### config.mk
export PLATFORM = asap7
export DESIGN_NAME = io_handshake_responder
export DESIGN_NICKNAME = d
export VERILOG_FILES = /design/src/rtl/io_handshake_responder_pkg.sv /design/src/rtl/io_handshake_responder_fifo.sv /design/src/rtl/io_handshake_responder.sv
export SDC_FILE = /design/constraint.sdc
export NUM_CORES = 1
export LEC_CHECK = 0
export BUFFER_PORTS_ARGS = -buffer_cell BUFx2_ASAP7_75t_R
export CORE_MARGIN = 0.75
export CORE_UTILIZATION = 64
export CORNER = TC
export CTS_CLUSTER_DIAMETER = 30
export DETAILED_ROUTE_END_ITERATION = 7
export HOLD_SLACK_MARGIN = 3.0
export PLACE_DENSITY = 0.93
export SLEW_MARGIN = 20
export SYNTH_ARGS = -nofsm -noshare
export SYNTH_HDL_FRONTEND = slang
export SYNTH_HIERARCHICAL = 1
export SYNTH_MINIMUM_KEEP_SIZE = 0
export SYNTH_SLANG_ARGS = --single-unit
### constraint.sdc
# times in ps, capacitances in fF
create_clock -name g_clk -period 800 [get_ports g_clk]
set_input_delay 120 -clock g_clk [delete_from_list [all_inputs] [get_ports g_clk]]
set_output_delay 120 -clock g_clk [all_outputs]
set_load 0.5 [all_outputs]
### src/rtl/io_handshake_responder_pkg.sv
// rtl/io_handshake_responder_pkg.sv - shared FSM encodings and default fill byte
package io_handshake_responder_pkg;

  localparam logic [0:0] ST_IDLE = 1'b0;
  localparam logic [0:0] ST_ACK  = 1'b1;

  localparam logic [7:0] DEFAULT_FILL = 8'h00;

endpackage

### src/rtl/io_handshake_responder_fifo.sv
// rtl/io_handshake_responder_fifo.sv - circular-buffer FIFO with first-word-fall-through head
module sync_fifo #(
  parameter int width = 8,
  parameter int depth = 4,
  localparam int AW = $clog2(depth)
) (
  input  logic             clk,
  input  logic             clr_n,
  input  logic             push,
  input  logic [width-1:0] push_data,
  input  logic             pop,
  output logic [width-1:0] pop_data,
  output logic             full,
  output logic             empty,
  output logic [AW:0]      count
);

  localparam logic [AW:0]   DEPTH_C = (AW+1)'(depth);
  localparam logic [AW:0]   CNT_ONE = (AW+1)'(1);
  localparam logic [AW-1:0] PTR_ONE = AW'(1);

  logic [width-1:0] mem_q [depth];
  logic [AW-1:0]    wr_ptr_q, rd_ptr_q;
  logic [AW:0]      count_q;
  logic             push_ok, pop_ok;

  assign full     = (count_q == DEPTH_C);
  assign empty    = (count_q == '0);
  assign count    = count_q;
  assign pop_data = mem_q[rd_ptr_q];
  assign push_ok  = push && !full;
  assign pop_ok   = pop && !empty;

  // Storage is deliberately left out of reset; only pointers and occupancy clear.
  always_ff @(posedge clk) begin
    if (push_ok) mem_q[wr_ptr_q] <= push_data;
  end

  always_ff @(posedge clk or negedge clr_n) begin
    if (!clr_n) begin
      wr_ptr_q <= '0;
      rd_ptr_q <= '0;
      count_q  <= '0;
    end else begin
      if (push_ok) wr_ptr_q <= wr_ptr_q + PTR_ONE;
      if (pop_ok)  rd_ptr_q <= rd_ptr_q + PTR_ONE;
      if (push_ok && !pop_ok)      count_q <= count_q + CNT_ONE;
      else if (pop_ok && !push_ok) count_q <= count_q - CNT_ONE;
    end
  end

endmodule

### src/rtl/io_handshake_responder.sv
// rtl/io_handshake_responder.sv - 4-phase handshake responder exchanging one byte per transaction
module io_handshake_responder
  import io_handshake_responder_pkg::*;
#(
  parameter int         DEPTH = 4,
  parameter int         AW    = 2,
  parameter logic [7:0] FILL  = DEFAULT_FILL
) (
  input  logic          g_clk,
  input  logic          g_clr,
  input  logic          proc_hs_out,
  input  logic [7:0]    proc_bus_out,
  output logic          proc_hs_in,
  output logic [7:0]    proc_bus_in,
  input  logic          tx_wr_en,
  input  logic [7:0]    tx_wr_data,
  output logic          tx_full,
  output logic [AW:0]   tx_count,
  input  logic          rx_rd_en,
  output logic [7:0]    rx_rd_data,
  output logic          rx_empty,
  output logic [AW:0]   rx_count,
  output logic          tx_underrun
);

  logic [0:0] state_q, state_d;
  logic       hs_in_q, hs_in_d;
  logic [7:0] bus_in_q, bus_in_d;
  logic       underrun_q, underrun_d;
  logic       tx_pop, tx_empty, rx_push, rx_full;
  logic [7:0] tx_head;

  sync_fifo #(.width(8), .depth(DEPTH)) TX_FIFO (
    .clk(g_clk), .clr_n(g_clr),
    .push(tx_wr_en), .push_data(tx_wr_data),
    .pop(tx_pop), .pop_data(tx_head),
    .full(tx_full), .empty(tx_empty), .count(tx_count)
  );

  sync_fifo #(.width(8), .depth(DEPTH)) RX_FIFO (
    .clk(g_clk), .clr_n(g_clr),
    .push(rx_push), .push_data(proc_bus_out),
    .pop(rx_rd_en), .pop_data(rx_rd_data),
    .full(rx_full), .empty(rx_empty), .count(rx_count)
  );

  always_comb begin
    state_d    = state_q;
    hs_in_d    = hs_in_q;
    bus_in_d   = bus_in_q;
    underrun_d = 1'b0;
    tx_pop     = 1'b0;
    rx_push    = 1'b0;
    case (state_q)
      ST_IDLE: begin
        // RX fullness is the registered value, so a same-edge host pop does not unblock a full RX.
        if (proc_hs_out && !rx_full) begin
          rx_push = 1'b1;
          if (!tx_empty) begin
            tx_pop   = 1'b1;
            bus_in_d = tx_head;
          end else begin
            bus_in_d   = FILL;
            underrun_d = 1'b1;
          end
          hs_in_d = 1'b1;
          state_d = ST_ACK;
        end
      end
      ST_ACK: begin
        if (!proc_hs_out) begin
          hs_in_d = 1'b0;
          state_d = ST_IDLE;
        end
      end
    endcase
  end

  always_ff @(posedge g_clk or negedge g_clr) begin
    if (!g_clr) begin
      state_q    <= ST_IDLE;
      hs_in_q    <= 1'b0;
      bus_in_q   <= 8'h00;
      underrun_q <= 1'b0;
    end else begin
      state_q    <= state_d;
      hs_in_q    <= hs_in_d;
      bus_in_q   <= bus_in_d;
      underrun_q <= underrun_d;
    end
  end

  assign proc_hs_in  = hs_in_q;
  assign proc_bus_in = bus_in_q;
  assign tx_underrun = underrun_q;

endmodule

# Yosys cells after proc, flatten, opt, wreduce, memory -nomap -nowiden
# Memory sizes are Yosys's and may differ from the RTL's.
# Index checks and enable logic that the tools add are counted.
# word_totals
in_bits	21
word_cells	70
output_inout_bits	26
mem_bits_rw	64
memories	2
reg_bits	25
# op_classes
n_reduce_logical	23
eq_ne	4
bitwise	1
n_addsub	8
mux	22
# memory_table
memory	depth	word_bits	rd	rd_ports_with_merged_regs	write_ports	line	source
RX_FIFO.mem_q	4	8	1	0	1	io_handshake_responder_fifo.sv:22	logic [width-1:0] mem_q [depth];
TX_FIFO.mem_q	4	8	1	0	1	io_handshake_responder_fifo.sv:22	
# op_table
operator	n
$mux 1	15
$mux 3	4
$logic_and 1x1->1	9
$add 2x1->2 const B	4
$logic_not 1->1	8
$mux 8	1
$add 3x1->3 const B	2
$eq 3x3->1 const B	2
$logic_not 3->1	2
$sub 3x1->3 const B	2
$ne 2x2->1 const B	2
$pmux 1 s2	2
$reduce_and 2->1	2
$reduce_bool 2->1	2
$not 1->1	1

# Logic depth before layout (Yosys ltp)
# depth
ltp_word	10
ltp_mapped	11
ltp_nobuf	9

# Hierarchy
# Netlist, hierarchy kept.
# by_module_without_submodules
mod	area_each_um2	cells_each	n_inst	seq_area_each_um2
sync_fifo (TX_FIFO)	28.256	215	1	11.985
sync_fifo (RX_FIFO)	28.198	214	1	11.985
io_handshake_responder	7.713	51	1	4.170

# Least setup slack after synthesis
# OpenSTA, ideal clock, no wires.
# synth_timing
path_type	input-to-reg
start	input proc_hs_out
end	memory RX_FIFO.mem_q[0][5]
arrival_ps	332.3
setup_ps	17.5
setup_slack_ps	450.2
required_time_ps	782.5
cell_stages	10
n_path_buf	3
cell_sequence	BUFx6f -> INVx3 -> OR3x1 -> BUFx6f -> INVx8 -> AND3x1 -> OAI21x1 -> BUFx4f -> NAND2x1 -> OA21x2
# synth_between
elab_chain_cells	6
# synth_lines
item	line	source
from (decl)	io_handshake_responder.sv:11	input logic proc_hs_out,
$logic_and 1x1->1	io_handshake_responder.sv:57	if (proc_hs_out && !rx_full) begin
$mux 1	io_handshake_responder.sv:57	
$mux 1	io_handshake_responder.sv:54	case (state_q)
via rx_push	io_handshake_responder.sv:30	logic tx_pop, tx_empty, rx_push, rx_full;
$logic_and 1x1->1	io_handshake_responder_fifo.sv:31	assign push_ok = push && !full;
$mux 1	io_handshake_responder_fifo.sv:36	if (push_ok) mem_q[wr_ptr_q] <= push_data;
$mux 1 (not written as such)	io_handshake_responder_fifo.sv:36	
to (decl)	io_handshake_responder_fifo.sv:22	
# The timed path passes the listed nets, and every way through them passes these cells.

# Worst setup path after layout
# layout_timing
start	register RX_FIFO.rd_ptr_q[0]
end	output rx_rd_data[1]
# layout_between
elab_chain_cells	1
# layout_lines
item	line	source
from (decl)	io_handshake_responder_fifo.sv:23	logic [AW-1:0] wr_ptr_q, rd_ptr_q;
from (signal assigned)	io_handshake_responder_fifo.sv:46	if (pop_ok) rd_ptr_q <= rd_ptr_q + PTR_ONE;
$mem_v2 4x8	n/a	
to (decl)	io_handshake_responder.sv:20	output logic [7:0] rx_rd_data,
# Every way passes these cells.

==> key figures <==
Run status
  – Status: complete, no violations

Clock network
  – Post-CTS Resized: 0
  – Cts-stage hold buffer count: 0
  – Worst skew pair latency: 68 ps
  – Clk sinks: 89
  – Clk buf depth: 2
  – TritonCTS clock tree: built
  – Post-CTS setup buffers: 0
  – Total CTS buffers: 9
  – Htree depth: 3
  – Worst-path clk slew: 42 ps
  – Root Driver: BUFx2

Min path
  – Hold Crit Class: flip-flop to flip-flop
  – Hold Crit Depth: 1
  – Hold wc startpoint: TX_FIFO/mem_q[1][3]
  – Min-Delay Endpoint: TX_FIFO/mem_q[1][3]

Setup path
  – CP startpoint kind: flip-flop
  – R2r startpoint: RX_FIFO/count[1]
  – R2R Path End: RX_FIFO/mem_q[0][3]
  – R2r setup slk: 405 ps
  – CP endpoint kind: output pin
  – WP data arrival: 288 ps
  – Critical path class: flip-flop to output pin
  – R2R cell count: 8
  – CP required: 680 ps
  – Crit Path Max Fanout: 34

Cells and area
  – N_diodes: 0
  – Fill cells: 479
  – Fin nets: 554
  – Share of layout cells above drive strength 1: 33.8%
  – Area delta synth->final: 8.11%

Yosys
  – Post-synthesis cell count: 480
  – Async set or reset register ratio after synthesis: 28.1%
  – Netlist cell types: 31
  – Syn avg cell area: 0.134 um^2
  – Post-synthesis sequential area ratio: 43.9%
  – Seq cells post-synth: 89
  – Synth warn: 34
  – Synth area leaders: DFFHQNx1 29%, DFFASRHQNx1 15%, NAND2x1 9.1%, OA21x2 8.4%, AO21x1 6.7%
  – Cell taking the most area after synthesis: DFFHQNx1
  – Post-Syn Area: 64.2 um^2
  – Synth Flop Type: DFFHQNx1
  – Synth top area share: 29.1%

Die
  – Starting density of the core: 66.1%
  – Die H: 11.5 um
  – # IOs: 47
  – Die area: 133 um^2
  – Die Wd: 11.5 um
  – Core Area: 97.1 um^2
  – Row count: 36

STA
  – Final setup margin: 392 ps
  – Layout Skew: 6.90 ps
  – Max-slew violation count: 0
  – Final setup fails: 0
  – RSZ-0062 raised after global routing: no
  – Tcrit/Tclk final: 51.1%
  – Fin crit period: 408 ps
  – WHS: 53.4 ps
  – Relative slew slack: 53.9%
  – Final Hold Vio Count: 0
  – Fmax: 2450 MHz
  – Setup TNS: 0 ps
  – Slew of the pin with the lowest slew margin: 148 ps

GRT
  – Vias in the first global route: 3894
  – GRT Total Usage: 9.81%
  – Largest net degree at the start of global routing: 35
  – Gr ovfl total: 0
  – Global-route wire length before repair: 1740 um

Routing
  – # DRC: 0
  – 1st-iter DRT viols: 137
  – DRT Wirelength: 1030 um
  – Via/cell ratio: 6.78
  – DR vias: 4133
  – Post-DRT Antenna Nets: 0
  – Routed length per placed instance: 1.69 um
  – TritonRoute pass-1 iters: 4

Power
  – LEAKAGE: 0.0523 uW
  – Peak supply drop: 3.50 mV
  – Power density cells: 9950 nW/um^2

Placement
  – Final GP Congestion: 0.558
  – Post-DP HPWL: 745 um
  – # port buffers: 46
  – DP Worst Slack: 401 ps

Run
  – Maxcap violations: 0
[cell type report]
class | instances | area [um^2] | area share [%]
Tie cell | 25 | 1.09 | 1.58
Timing Repair Buffer | 48 | 3.53 | 5.09
Clock buffer | 14 | 2.06 | 2.96
Clock inverter | 2 | 0.117 | 0.168
Sequential cell | 89 | 28.1 | 40.6
Tap cell | 72 | 2.10 | 3.03
Multi-Input combinational cell | 296 | 29.3 | 42.3
Inverter | 64 | 3.00 | 4.33
[per-stage QoR]
step / utilization, % / cell area [um^2] / power, uW / std cells
5_1_grt: 71.4 / 69.4 / 716 / 610
4_1_cts: 71.4 / 69.4 / 692 / 610
3_3_place_gp: 69.2 / 67.2 / 597 / 594
6_report: 71.4 / 69.4 / 690 / 610
3_5_place_dp: 69.2 / 67.2 / 603 / 594
2_1_floorplan: - / 65.1 / 573 / 502
[sequential cells by signal, summed over array words and instances, names as in the netlist]
register	cells
TX_FIFO/mem_q	32
TX_FIFO/rd_ptr_q	2
RX_FIFO/count	3
TX_FIFO/wr_ptr_q	2
RX_FIFO/rd_ptr_q	2
proc_hs_in	1
proc_bus_in	8
TX_FIFO/count	3
state_q	1
RX_FIFO/wr_ptr_q	2
tx_underrun	1
RX_FIFO/mem_q	32
[layer usage]
metal / global-route usage, % / vias up / wire, um
M2: 21.3 / 2205 / 371
M6: 0 / 0 / 0
M7: 0 / - / 0
M1: - / 1654 / -
M5: 2.67 / 0 / 29
M3: 21.0 / 239 / 534
M4: 2.69 / 35 / 97
[how the worst max path moves through the flow]
stage,start,to,slack (ps),cells after the start
after detailed placement,proc_hs_out,RX_FIFO/mem_q[0][3],401,8
after global routing,RX_FIFO/rd_ptr_q[0],rx_rd_data[6],379,5
final,RX_FIFO/rd_ptr_q[0],rx_rd_data[1],392,5
after floorplan,proc_hs_out,RX_FIFO/mem_q[0][5],450,10
after global placement,proc_hs_out,RX_FIFO/mem_q[0][1],407,8
after CTS,RX_FIFO/rd_ptr_q[0],rx_rd_data[6],391,5
[worst max-delay path, cell delays in order, from the launching register on]
cell and delay (ps):
DFFASRHQNx1 63, BUFx3 56, NAND2x1 15, OA211x2 38
AO21x1 24, BUFx2 20
[cells in the mapped netlist, types with 5 or more instances]
| master | n |
|---|---|
| NAND2x1 | 67 |
| DFFHQNx1 | 64 |
| INVx1 | 59 |
| OA21x2 | 53 |
| AO21x1 | 49 |
| AND3x1 | 26 |
| DFFASRHQNx1 | 25 |
| NOR2x1 | 22 |
| OA211x2 | 20 |
| BUFx6f | 12 |
| AO21x2 | 11 |
| AND2x2 | 8 |
| AND5x1 | 8 |
| XNOR2x2 | 8 |
| BUFx3 | 6 |
| OR3x1 | 5 |
[cells in the final DEF, fill, tap and decap left out, types with 2 or more instances in the layout]
master,count
INVx3,4
DFFHQNx1,64
AND2x4,2
NOR2x1,22
OA211x2,20
OA21x2,53
OR2x2,2
BUFx3,2
AND5x1,8
BUFx24,2
AND3x1,26
DFFASRHQNx1,25
AO21x1,49
OR3x1,5
NAND2x2,4
TIEHIx1,25
OAI21x1,4
AND2x2,8
INVx1,60
AO222x2,2
AO211x2,2
XNOR2x2,8
AO21x2,11
XOR2x2,2
NAND2x1,67
BUFx2,55
BUFx10,2
[logic make-up (layout without fill, tap and decap cells)]
family	Yosys count	count (layout)	share of synthesized area, %
AO/OA/AOI/OAI	142	142	22.7
XOR/XNOR	10	10	2.50
buffers and inverters	92	128	10.2
flip-flops	89	89	43.9
other	3	25	0.204
AND/OR/NAND/NOR	144	144	20.5
[report_power, final]
part           total (uW)  internal, uW  switching, uW
sequential            289           236           52.8
combinational         308           174            135
clock                93.1          49.4           43.7
(Power assumes the default switching activity.)
